**src/rtl/cpu_types_pkg.sv**
```systemverilog
// -----------------------------------------------------------------------------
// cpu_types_pkg
// Shared CPU type definitions used by the ALU, its interface and the ALU
// arbiter:
//   aluop_t     - 4-bit ALU operation encoding
//   word_t      - datapath word
//   arb_state_t - state encoding of the shared-ALU arbiter
// -----------------------------------------------------------------------------
package cpu_types_pkg;

  localparam int CPU_WORD_W = 32;

  typedef logic [CPU_WORD_W-1:0] word_t;

  typedef enum logic [3:0] {
    ALU_SLL,
    ALU_SRL,
    ALU_ADD,
    ALU_SUB,
    ALU_AND,
    ALU_OR,
    ALU_XOR,
    ALU_NOR,
    ALU_SLT,
    ALU_SLTU
  } aluop_t;

  typedef enum logic [1:0] {
    IDLE,
    EXEC,
    RESP
  } arb_state_t;

endpackage

```
**src/rtl/alu_if.sv**
```systemverilog
// -----------------------------------------------------------------------------
// alu_if
// Connection to a single combinational ALU.
//   master : drives ALUOP, port_a, port_b; reads port_out and the flags
//   slave  : the ALU itself
// -----------------------------------------------------------------------------
interface alu_if
  import cpu_types_pkg::*;
#(
  parameter int WORD_W = 32
);

  aluop_t            ALUOP;
  logic [WORD_W-1:0] port_a;
  logic [WORD_W-1:0] port_b;
  logic [WORD_W-1:0] port_out;
  logic              negative;
  logic              overflow;
  logic              zero;

  modport master (
    output ALUOP, port_a, port_b,
    input  port_out, negative, overflow, zero
  );

  modport slave (
    input  ALUOP, port_a, port_b,
    output port_out, negative, overflow, zero
  );

endinterface

```
**src/rtl/rr_arbiter.sv**
```systemverilog
// -----------------------------------------------------------------------------
// rr_arbiter
// Purely combinational round-robin arbiter.
//   req   in  NREQ   request vector
//   ptr   in  PTR_W  index of the most recent winner (lowest priority)
//   grant out NREQ   one-hot grant; the first set request searching upward
//                    from ptr+1 and wrapping modulo NREQ, or zero
// -----------------------------------------------------------------------------
module rr_arbiter #(
  parameter  int NREQ  = 2,
  localparam int PTR_W = $clog2(NREQ)
) (
  input  logic [NREQ-1:0]  req,
  input  logic [PTR_W-1:0] ptr,
  output logic [NREQ-1:0]  grant
);

  logic [PTR_W:0]  shamt;
  logic [NREQ-1:0] rot_req;
  logic [NREQ-1:0] rot_gnt;

  // Rotate the requests so that requester ptr+1 lands on bit 0, pick the
  // lowest set bit, then rotate the one-hot result back. Doubling the vector
  // turns each rotate into a plain shift, so any NREQ (not only powers of
  // two) wraps correctly.
  assign shamt   = {1'b0, ptr} + (PTR_W+1)'(1);
  assign rot_req = NREQ'({req, req} >> shamt);
  assign rot_gnt = rot_req & (~rot_req + NREQ'(1));
  assign grant   = NREQ'(({rot_gnt, rot_gnt} << shamt) >> NREQ);

endmodule

```
**src/rtl/alu_arbiter.sv**
```systemverilog
// -----------------------------------------------------------------------------
// alu_arbiter
// Shares one ALU between NREQ requesters with round-robin arbitration and a
// req/gnt/rvalid handshake. The winner's operands are latched in the grant
// cycle, the ALU is driven only from those registers, and the ALU output is
// captured one cycle later and returned with an rvalid pulse.
//
// Ports:
//   CLK, RST            clock, asynchronous active-high reset
//   req      [NREQ]     level request, operands valid while high
//   aluop    [NREQ][4]  per-requester ALU operation (aluop_t encoding)
//   opa/opb  [NREQ][W]  per-requester operands
//   gnt      [NREQ]     one-hot: operands of that requester taken this cycle
//   rvalid   [NREQ]     one-hot: result/flags valid for that requester
//   result, negative, overflow, zero   registered ALU outputs (shared bus)
//   busy                high while an op is in EXEC or RESP
//   alu                 master side of alu_if
//
// Optional feature (macro ALU_ARBITER_PERF_EN):
//   grant_cnt [NREQ][16]  saturating per-requester grant counters
//   stall_cnt [16]        saturating count of cycles with a request pending
//                         and no grant
// -----------------------------------------------------------------------------
module alu_arbiter
  import cpu_types_pkg::*;
#(
  parameter int NREQ   = 2,
  parameter int WORD_W = 32
) (
  input  logic                         CLK,
  input  logic                         RST,
  input  logic [NREQ-1:0]              req,
  input  logic [NREQ-1:0][3:0]         aluop,
  input  logic [NREQ-1:0][WORD_W-1:0]  opa,
  input  logic [NREQ-1:0][WORD_W-1:0]  opb,
  output logic [NREQ-1:0]              gnt,
  output logic [NREQ-1:0]              rvalid,
  output logic [WORD_W-1:0]            result,
  output logic                         negative,
  output logic                         overflow,
  output logic                         zero,
  output logic                         busy,
`ifdef ALU_ARBITER_PERF_EN
  output logic [NREQ-1:0][15:0]        grant_cnt,
  output logic [15:0]                  stall_cnt,
`endif
  alu_if.master                        alu
);

  localparam int PTR_W = $clog2(NREQ);

  arb_state_t        state_q, state_d;
  logic [PTR_W-1:0]  ptr_q, ptr_d;
  logic [PTR_W-1:0]  owner_q, owner_d;
  aluop_t            op_q, op_d;
  logic [WORD_W-1:0] a_q, a_d;
  logic [WORD_W-1:0] b_q, b_d;
  logic [WORD_W-1:0] result_q, result_d;
  logic              neg_q, neg_d;
  logic              ovf_q, ovf_d;
  logic              zero_q, zero_d;

  logic [PTR_W-1:0]  arb_ptr;
  logic [NREQ-1:0]   arb_grant;
  logic [NREQ-1:0]   gnt_int;
  logic [NREQ-1:0]   gnt_shift;
  logic [PTR_W-1:0]  win_idx;
  logic              accept;

  // In RESP the finishing owner already counts as the most recent winner,
  // so a back-to-back grant sees the rotated priority in the same cycle.
  assign arb_ptr = (state_q == RESP) ? owner_q : ptr_q;

  rr_arbiter #(.NREQ(NREQ)) u_rr_arbiter (
    .req   (req),
    .ptr   (arb_ptr),
    .grant (arb_grant)
  );

  // The ALU is occupied during EXEC, so no operands can be accepted then.
  assign gnt_int = (state_q == EXEC) ? '0 : arb_grant;
  assign accept  = |gnt_int;

  // One-hot to index.
  always_comb begin
    gnt_shift = '0;
    win_idx   = '0;
    for (int i = 0; i < NREQ; i++) begin
      gnt_shift = gnt_int >> i;
      if (gnt_shift[0]) win_idx = PTR_W'(i);
    end
  end

  always_comb begin
    // NOTE: every *_d gets its hold value first, so paths that do not assign
    // it cannot infer a latch.
    state_d  = state_q;
    ptr_d    = ptr_q;
    owner_d  = owner_q;
    op_d     = op_q;
    a_d      = a_q;
    b_d      = b_q;
    result_d = result_q;
    neg_d    = neg_q;
    ovf_d    = ovf_q;
    zero_d   = zero_q;

    unique case (state_q)
      IDLE: ;
      EXEC: begin
        result_d = alu.port_out;
        neg_d    = alu.negative;
        ovf_d    = alu.overflow;
        zero_d   = alu.zero;
        state_d  = RESP;
      end
      RESP: begin
        ptr_d   = owner_q;
        state_d = IDLE;
      end
      default: state_d = IDLE;
    endcase

    // A grant (only possible in IDLE or RESP) overrides the next state.
    if (accept) begin
      owner_d = win_idx;
      op_d    = aluop_t'(aluop[win_idx]);
      a_d     = opa[win_idx];
      b_d     = opb[win_idx];
      state_d = EXEC;
    end
  end

  // NOTE: state registers use non-blocking assignments so every flop samples
  // the pre-edge values regardless of process ordering.
  always_ff @(posedge CLK or posedge RST) begin
    if (RST) begin
      state_q  <= IDLE;
      ptr_q    <= PTR_W'(NREQ - 1);
      owner_q  <= '0;
      op_q     <= ALU_SLL;
      a_q      <= '0;
      b_q      <= '0;
      result_q <= '0;
      neg_q    <= 1'b0;
      ovf_q    <= 1'b0;
      zero_q   <= 1'b0;
    end else begin
      state_q  <= state_d;
      ptr_q    <= ptr_d;
      owner_q  <= owner_d;
      op_q     <= op_d;
      a_q      <= a_d;
      b_q      <= b_d;
      result_q <= result_d;
      neg_q    <= neg_d;
      ovf_q    <= ovf_d;
      zero_q   <= zero_d;
    end
  end

  // NOTE: gnt is combinational from req, so it is also forced low while RST is
  // held; otherwise a requester could see its operands "accepted" by a block
  // that is in reset.
  assign gnt      = RST ? '0 : gnt_int;
  assign rvalid   = (state_q == RESP) ? (NREQ'(1) << owner_q) : '0;
  assign busy     = (state_q != IDLE);
  assign result   = result_q;
  assign negative = neg_q;
  assign overflow = ovf_q;
  assign zero     = zero_q;

  // ALU inputs come only from the latched registers and therefore hold
  // steady between grants.
  assign alu.ALUOP  = op_q;
  assign alu.port_a = a_q;
  assign alu.port_b = b_q;

`ifdef ALU_ARBITER_PERF_EN
  logic [15:0] stall_cnt_q, stall_cnt_d;

  for (genvar g = 0; g < NREQ; g++) begin : g_grant_cnt
    logic [15:0] cnt_q, cnt_d;

    always_comb begin
      cnt_d = cnt_q;
      if (gnt_int[g] && (cnt_q != 16'hFFFF)) cnt_d = cnt_q + 16'd1;
    end

    always_ff @(posedge CLK or posedge RST) begin
      if (RST) cnt_q <= '0;
      else     cnt_q <= cnt_d;
    end

    assign grant_cnt[g] = cnt_q;
  end

  always_comb begin
    stall_cnt_d = stall_cnt_q;
    if ((|req) && !accept && (stall_cnt_q != 16'hFFFF)) stall_cnt_d = stall_cnt_q + 16'd1;
  end

  always_ff @(posedge CLK or posedge RST) begin
    if (RST) stall_cnt_q <= '0;
    else     stall_cnt_q <= stall_cnt_d;
  end

  assign stall_cnt = stall_cnt_q;
`endif

endmodule

```
**src/flat_wrapper.sv**
```systemverilog
// flat-port wrapper written by rule: the top's interface ports become plain ports
module alu_arbiter_flat import cpu_types_pkg::*;
#(
  parameter int NREQ   = 2,
  parameter int WORD_W = 32
)
  (CLK, RST, req, aluop, opa, opb, gnt, rvalid, result, negative, overflow, zero, busy, alu_ALUOP, alu_port_a, alu_port_b, alu_port_out, alu_negative, alu_overflow, alu_zero);
  alu_if #(.WORD_W(WORD_W)) alu_i ();
  input  logic CLK;
  input  logic RST;
  input  logic [NREQ-1:0] req;
  input  logic [NREQ-1:0][3:0] aluop;
  input  logic [NREQ-1:0][WORD_W-1:0] opa;
  input  logic [NREQ-1:0][WORD_W-1:0] opb;
  output logic [NREQ-1:0] gnt;
  output logic [NREQ-1:0] rvalid;
  output logic [WORD_W-1:0] result;
  output logic negative;
  output logic overflow;
  output logic zero;
  output logic busy;
  output wire logic [$bits(alu_i.ALUOP)-1:0] alu_ALUOP;
  output wire logic [$bits(alu_i.port_a)-1:0] alu_port_a;
  output wire logic [$bits(alu_i.port_b)-1:0] alu_port_b;
  input wire logic [$bits(alu_i.port_out)-1:0] alu_port_out;
  input wire logic [$bits(alu_i.negative)-1:0] alu_negative;
  input wire logic [$bits(alu_i.overflow)-1:0] alu_overflow;
  input wire logic [$bits(alu_i.zero)-1:0] alu_zero;
  assign alu_ALUOP = alu_i.ALUOP;
  assign alu_port_a = alu_i.port_a;
  assign alu_port_b = alu_i.port_b;
  assign alu_i.port_out = alu_port_out;
  assign alu_i.negative = alu_negative;
  assign alu_i.overflow = alu_overflow;
  assign alu_i.zero = alu_zero;
  alu_arbiter #(.NREQ(NREQ), .WORD_W(WORD_W)) u_core (.CLK(CLK), .RST(RST), .req(req), .aluop(aluop), .opa(opa), .opb(opb), .gnt(gnt), .rvalid(rvalid), .result(result), .negative(negative), .overflow(overflow), .zero(zero), .busy(busy), .alu(alu_i));
endmodule
```
**config.mk**
```make
export PLATFORM = ihp-sg13g2
export DESIGN_NAME = alu_arbiter_flat
export DESIGN_NICKNAME = d
export VERILOG_FILES = /design/src/rtl/cpu_types_pkg.sv /design/src/rtl/alu_if.sv /design/src/rtl/rr_arbiter.sv /design/src/rtl/alu_arbiter.sv /design/src/flat_wrapper.sv
export SDC_FILE = /design/constraint.sdc
export NUM_CORES = 1
export LEC_CHECK = 0
export ABC_AREA = 1
export BUFFER_PORTS_ARGS = -buffer_cell sg13g2_buf_1
export CAP_MARGIN = 40
export CORE_UTILIZATION = 45
export CTS_BUF_LIST = sg13g2_buf_4 sg13g2_buf_8 sg13g2_buf_16
export DETAILED_ROUTE_END_ITERATION = 12
export PLACE_DENSITY_LB_ADDON = 0.08
export SETUP_SLACK_MARGIN = 0.1
export SLEW_MARGIN = 20
export SYNTH_ARGS = -nofsm -noshare
export SYNTH_HDL_FRONTEND = slang
export SYNTH_SLANG_ARGS = --single-unit
```
**constraint.sdc**
```tcl
create_clock -name CLK -period 7.8 [get_ports CLK]
set_clock_uncertainty 0.15 [all_clocks]
set_input_delay 1.56 -clock CLK [delete_from_list [all_inputs] [get_ports CLK]]
set_output_delay 1.56 -clock CLK [all_outputs]
set_load 0.05 [all_outputs]
```
==> results of run 1 <==
==> worst register-to-register path, delay by kind of cell, from the launching register on <==
family                 cells  stage delay, ns
AND/OR/NAND/NOR            7            0.51
buffers and inverters      4            0.85
flip-flops                 1            0.22
==> cells in the final DEF (no fill, tap or decap), types with 2 or more instances in the layout <==
| master | Yosys | routed |
|---|---|---|
| buf_1 | 4 | 355 |
| nand3_1 | 138 | 138 |
| o21ai_1 | 2 | 2 |
| nand2_2 | 152 | 152 |
| inv_1 | 141 | 146 |
| mux2_1 | 35 | 35 |
| nor2_1 | 2 | 2 |
| dfrbpq_1 | 107 | 107 |
| buf_16 | 8 | 16 |
| nand2_1 | 57 | 57 |
==> power by group <==
| group | switching (µW) | internal [µW] |
|---|---|---|
| clock | 150 | 309 |
| sequential | 100 | 1120 |
| combinational | 842 | 337 |
| total | 1090 | 1770 |
==> metrics by stage <==
step	total power [µW]	instances
4_1_cts	2890	1018
2_1_floorplan	2210	684
6_report	2860	1018
3_5_place_dp	2430	996
5_1_grt	3000	1018
3_3_place_gp	2410	996
==> sequential cells by signal (all words and copies together), names as in the netlist <==
signal	count
u_core.overflow	1
u_core.zero	1
u_core.negative	1
u_core.alu.ALUOP	4
u_core.alu.port_b	32
u_core.ptr_q	1
u_core.alu.port_a	32
u_core.owner_q	1
u_core.state_q	2
u_core.result	32
==> routing by layer <==
layer	routed length (µm)	share of wire	track usage
Metal2	12900	0.52	0.218
Metal3	11700	0.47	0.154
Metal4	233	0.0094	0
Metal5	0	0	0
==> worst paths after layout <==
path,endpoint,slack (ns),cells after the start
setup / recovery,gnt[1],3.86,5
hold / removal,u_core.alu.port_a[14]$_DFFE_PP0P_,0.14,2
setup reg to reg,u_core.alu.port_b[24]$_DFFE_PP0P_,5.95,11
hold reg to reg,u_core.alu.port_a[14]$_DFFE_PP0P_,0.14,2
max in group asynchronous,u_core.alu.port_b[19]$_DFFE_PP0P_,5.16,6
min in group asynchronous,u_core.result[18]$_DFFE_PP0P_,1.44,2
==> kinds of logic after synthesis <==
group,count (synthesis)
and+or+nand+nor,352
buffers and inverters,187
DFF,107
muxes,35
AOI/OAI and AO/OA,3
==> area by class of cell <==
type                    count  area [µm²]  area share
flip-flops and latches    107        5240       0.390
multi-input cells         390        4030       0.300
repair buffers            355        2580       0.192
inverters                 144         804      0.0599
clock buffers              17         749      0.0558
clock inverters             5        27.2     0.00203
==> results_dict.tcl, run 1 <==
set metrics [dict create \
    post_synth_main_area_contributors "dfrbpq_1 48%, nand2_2 15%, nand3_1 11%" \
    yosysWarningCount 1 \
    synthMuxAreaShare 0.0581 \
    cts_made_buffers 17 \
    layout.filler_cells 1350 \
    synth.ff_latch_count 107 \
    gp_congestion 0.600 \
    holdWs_ns 0.144 \
    critical_register_to_register_path_startpoint "u_core.state_q[1]$_DFFE_PP0P_" \
    floorplan.initialDensity 0.465 \
    p_leak_uw 0.704 \
    slew_viol_final 0 \
    die_area_um2 36400 \
    taps 0 \
    grt-ovfl-total 0 \
    critical_path.max_fanout 5 \
    fin_nets 1190 \
    place.port_buffers 282 \
    worstPathBufferInverterCount 2 \
    mappedNetlistArea_um2 10900 \
    fp-row-count 40 \
    critPathCaptureType "output pin" \
    core_area_um2 23500 \
    clkLatencyLatePin_ns 0.29 \
    ios 283 \
    setup_ws_ns 3.86 \
    peakVddDrop_uv 2490 \
    drt-wirelength-per-cell_um 24.4 \
    synth_to_layout_area_growth_pct 22.8 \
    dpl.hpwl_um 21500 \
    antenna_violations_before_repair 0 \
    clock_sinks 107 \
    place_ws_ns 3.86 \
    p_per_area_nw_per_um2 213 \
    synth-simple-area-share 0.308 \
    cts.path.max_buffers 2 \
    dr.pass1.iters 4 \
    synth_fp_nets 859 \
    cts.root.buffer_cell "buf_8" \
    cp-start-kind "input port" \
    first_global_vias 5720 \
    fin_area_um2 13400 \
    grt_first_pass_wirelength_um 38000 \
    worstHoldPathType "register to register" \
    synth.largest_area_cell "dfrbpq_1" \
    timing_hold_violations_final 0 \
    worst-slew-pin-transition_ns 0.433 \
    cell_type_of_the_slowest_stage_on_the_worst_timing_path "buf_1" \
    die_x_um 191 \
    die_height_um 191 \
    violations "fanout limit" \
    cts_hold_buf 0 \
    path_common_cell "buf_1" \
    worstPathArrival_ns 2.23 \
    critical_path_class "input port to output pin" \
    slowest_delay_ns 0.23 \
    antenna_left 0 \
    synthesized_area_fraction_occupied_by_ao_oa_aoi_and_oai_cells 0.00249 \
    clk_transition_reported_paths_ns 0.03 \
    detailedRoute.firstIterationViolations 177 \
    path_delay_family "simple AND/OR/NAND/NOR gates" \
    synth_comb_area_leader "simple AND/OR/NAND/NOR gates" \
    synth_top_area_frac 0.479 \
    synth_ff_type "dfrbpq_1" \
    post_dp_cell_area_um2 12700 \
    maximum_number_of_pins_on_one_net_before_global_route_repair 17 \
    number_of_unique_standard_cell_types_used_by_synthesis 20 \
    route.final.wire_length_um 24800 \
    final_min_period_over_clock_period 0.505 \
    global_route_usage_sum 0.0913 \
    status "finished, violations left" \
    detail_route.vias_per_cell 5.09 \
    synth_sequential_area_ratio 0.479 \
    final_layout_size_suffix_gt1_frac 0.171 \
    synth.most_common_cell "nand2_2" \
    synth.cells.most_frequent "152 x nand2_2, 141 x inv_1, 138 x nand3_1" \
    final-setup-viol-count 0 \
    worst_setup_path_startpoint "req[1]" \
    post_cts_resize_count 0 \
    final.min_clock_period_ns 3.94 \
    cts_setup_buffers 0 \
    drt_drc_violations_left 0 \
    final_core_util 0.571 \
    cap_violations 0 \
    min-delay-start "u_core.alu.port_a[14]$_DFFE_PP0P_" \
    synth_cells 684 \
    number_of_levels_the_h_tree_was_split_into 4 \
    required_ns 6.09 \
    fin_tns_setup_ns 0 \
    rsz0062_at_grt "no" \
    insertedDiodeCount 0 \
    maxSlewHeadroom 0.827 \
    max_freq_ghz 0.254 \
    tritoncts "done" \
    post_synth.cell_area_avg_um2 16.0 \
    vias 5179 \
    synthXorXnorAreaFrac 0 \
    drv_fanout 1 \
    timing.critical_path.cells "buf_1 > nor2b_2 > nand2_2 > nor2_1 > buf_1" \
]
(Power assumes the default switching activity.)
==> inputs of run 2 (changes only) <==
--- a/config.mk
+++ b/config.mk
@@ -5,7 +5,7 @@
 export SDC_FILE = /design/constraint.sdc
 export NUM_CORES = 1
 export LEC_CHECK = 0
-export ABC_AREA = 1
+export ABC_AREA = 0
 export BUFFER_PORTS_ARGS = -buffer_cell sg13g2_buf_1
 export CAP_MARGIN = 40
 export CORE_UTILIZATION = 45
==> constraint.sdc (replaced) <==
create_clock -name CLK -period 3.7 [get_ports CLK]
set_clock_uncertainty 0.15 [all_clocks]
set_input_delay 0.74 -clock CLK [delete_from_list [all_inputs] [get_ports CLK]]
set_output_delay 0.74 -clock CLK [all_outputs]
set_load 0.05 [all_outputs]
==> run 2 against run 1 <==
  * Sequential cell count unchanged
  * Highest routed layer is now Metal5
  * The flow still finishes with violations (fanout limit)
  * Count of clock-buffer cells in the layout unchanged
  * Critical endpoint unchanged
  * Synthesized area decreased by 6.8%
  * Critical path type unchanged
  * Sequential share of layout area increased by 1.9 points
==> results_dict.tcl, run 2 <==
set metrics [dict create \
    critical_path_class "input port to output pin" \
    layout.cells.most_common_list "378 x buf_1, 205 x nand3_1, 107 x dfrbpq_1, 70 x nand2_1, 68 x a21o_1" \
    floorplan.initialDensity 0.462 \
    antenna_violations_before_repair 0 \
    final_layout_size_suffix_gt1_frac 0.0209 \
    post_cts_resize_count 0 \
    vias 5249 \
    core_area_um2 22100 \
    synthMuxAreaShare 0.0623 \
    antenna_left 0 \
    dr.pass1.iters 4 \
    wl_metal4_um 553 \
    max_freq_ghz 0.413 \
    die_x_um 185 \
    synth_comb_area_leader "simple AND/OR/NAND/NOR gates" \
    tritoncts "done" \
    ios 283 \
    worstHoldPathType "register to register" \
    metal3RoutedLength_um 11900 \
    finish.cell_count_without_fillers 908 \
    die_height_um 185 \
    maximum_number_of_pins_on_one_net_before_global_route_repair 17 \
    seqCellArea_um2 5240 \
    clock_sinks 107 \
    global_route_usage_sum 0.0989 \
    final_core_util 0.581 \
    multi_input_comb_area_um2 4020 \
    cts.path.max_buffers 2 \
    highest_layer "Metal5" \
    post_synth_main_area_contributors "dfrbpq_1 51%, nand3_1 18%, a21o_1 8.5%" \
    violations "fanout limit" \
    cts_hold_buf 0 \
    fp-row-count 39 \
    post_synth.cell_area_avg_um2 17.9 \
    synth_top_area_frac 0.514 \
    clkLatencyLatePin_ns 0.29 \
    dpl.hpwl_um 21700 \
    status "finished, violations left" \
    final.min_clock_period_ns 2.42 \
    numPlacedInstances 886 \
    cts_made_buffers 17 \
    slew_viol_final 0 \
    gp_congestion 0.582 \
    synth.cells.most_frequent "205 x nand3_1, 107 x dfrbpq_1, 70 x nand2_1" \
    synth-simple-area-share 0.243 \
    synth.most_common_cell "nand3_1" \
    worst-slew-pin-transition_ns 0.272 \
    layout.cells.most_common "buf_1" \
    drv_fanout 1 \
    peakVddDrop_uv 7940 \
    first_global_vias 5515 \
    synth.largest_area_cell "dfrbpq_1" \
    p_leak_uw 0.640 \
    place.port_buffers 282 \
    synth.ff_latch_count 107 \
    mappedNetlistArea_um2 10200 \
    rsz0062_at_grt "no" \
    grt_first_pass_wirelength_um 38500 \
    fin_tns_setup_ns 0 \
    critical_path.max_fanout 5 \
    cts_setup_buffers 0 \
    cap_violations 0 \
    wirelength_metal2_um 13400 \
    taps 0 \
    synth_to_layout_area_growth_pct 25.8 \
    final-setup-viol-count 0 \
    post_dp_cell_area_um2 12000 \
    detailedRoute.firstIterationViolations 274 \
    synthesized_area_fraction_occupied_by_ao_oa_aoi_and_oai_cells 0.0890 \
    drt_drc_violations_left 0 \
    route.final.wire_length_um 25900 \
    required_ns 2.81 \
    synth_fp_nets 743 \
    maxSlewHeadroom 0.891 \
    path_depth_of_the_worst_reg2reg_path 7 \
    worstPathArrival_ns 1.53 \
    critPathCaptureType "output pin" \
    synth_cells 568 \
    clk_transition_reported_paths_ns 0.03 \
    insertedDiodeCount 0 \
    cts.root.buffer_cell "buf_8" \
    die_area_um2 34400 \
    synthXorXnorAreaFrac 0 \
    final_min_period_over_clock_period 0.655 \
    layout.filler_cells 1262 \
    p_per_area_nw_per_um2 465 \
    synth_sequential_area_ratio 0.514 \
    fin_area_um2 12800 \
    yosysWarningCount 1 \
    grt-ovfl-total 0 \
    fin_nets 1080 \
    detail_route.vias_per_cell 5.78 \
    drt-wirelength-per-cell_um 28.5 \
    number_of_unique_standard_cell_types_used_by_synthesis 21 \
    synth_ff_type "dfrbpq_1" \
    number_of_levels_the_h_tree_was_split_into 4 \
    timing_hold_violations_final 0 \
    min_path_cells 2 \
    cp-start-kind "input port" \
    power_uw 5960 \
]
[run 2: cell types whose count changed after synthesis, sizes merged]
cell,before,now
nand2,209,70
o21ai,2,1
buf,43,60
or2,0,2
a21o,0,68
nor2b,1,2
a221oi,0,1
a22oi,0,1
and2,0,4
nand3,138,205
inv,144,7
[run 2: kinds of logic after synthesis]
kind of cell	count (synthesis)
AND/OR/NAND/NOR	287
flip-flops	107
AO/OA/AOI/OAI	72
multiplexers	35
buffers and inverters	67
[run 2: power by group]
group	switching, µW	internal [µW]
clock	335	651
sequential	195	2370
combinational	1710	700
total	2240	3720
[run 2: through the flow]
stage,setup slack (ns),hold slack (ns)
floorplan,0.690,0.143
global placement,1.22,0.148
detailed placement,1.10,0.153
CTS,1.27,0.162
global route,1.17,0.173
finish,1.28,0.161
[run 2: worst max-delay path, cell delays in order]
cell      delay (ns)
buf_1           0.09
nor2b_1         0.08
a221oi_1        0.18
nand2_1         0.14
nor2_1          0.07
buf_1           0.23
[run 2: routing by layer]
metal,vias to the layer above,GRT usage
Metal5,-,0
Metal2,2389,0.240
Metal1,2756,-
Metal3,96,0.162
Metal4,8,0.00104
[run 2: final cells by class]
class	instances	area share
flip-flops and latches	107	0.409
multi-input cells	394	0.313
repair buffers	378	0.214
clock buffers	17	0.0585
inverters	7	0.00311
clock inverters	5	0.00212
[run 2: worst paths after layout]
check                                                  start                                 to  slack, ns
min reg2reg                u_core.alu.port_a[21]$_DFFE_PP0P_  u_core.alu.port_a[21]$_DFFE_PP0P_       0.16
max in group asynchronous                                RST  u_core.alu.port_b[22]$_DFFE_PP0P_       1.82
min                        u_core.alu.port_a[21]$_DFFE_PP0P_  u_core.alu.port_a[21]$_DFFE_PP0P_       0.16
min in group asynchronous                                RST             u_core.ptr_q$_DFF_PP1_       0.59
max reg2reg                    u_core.state_q[1]$_DFFE_PP0P_      u_core.result[21]$_DFFE_PP0P_       1.71
max                                                   req[0]                             gnt[1]       1.28
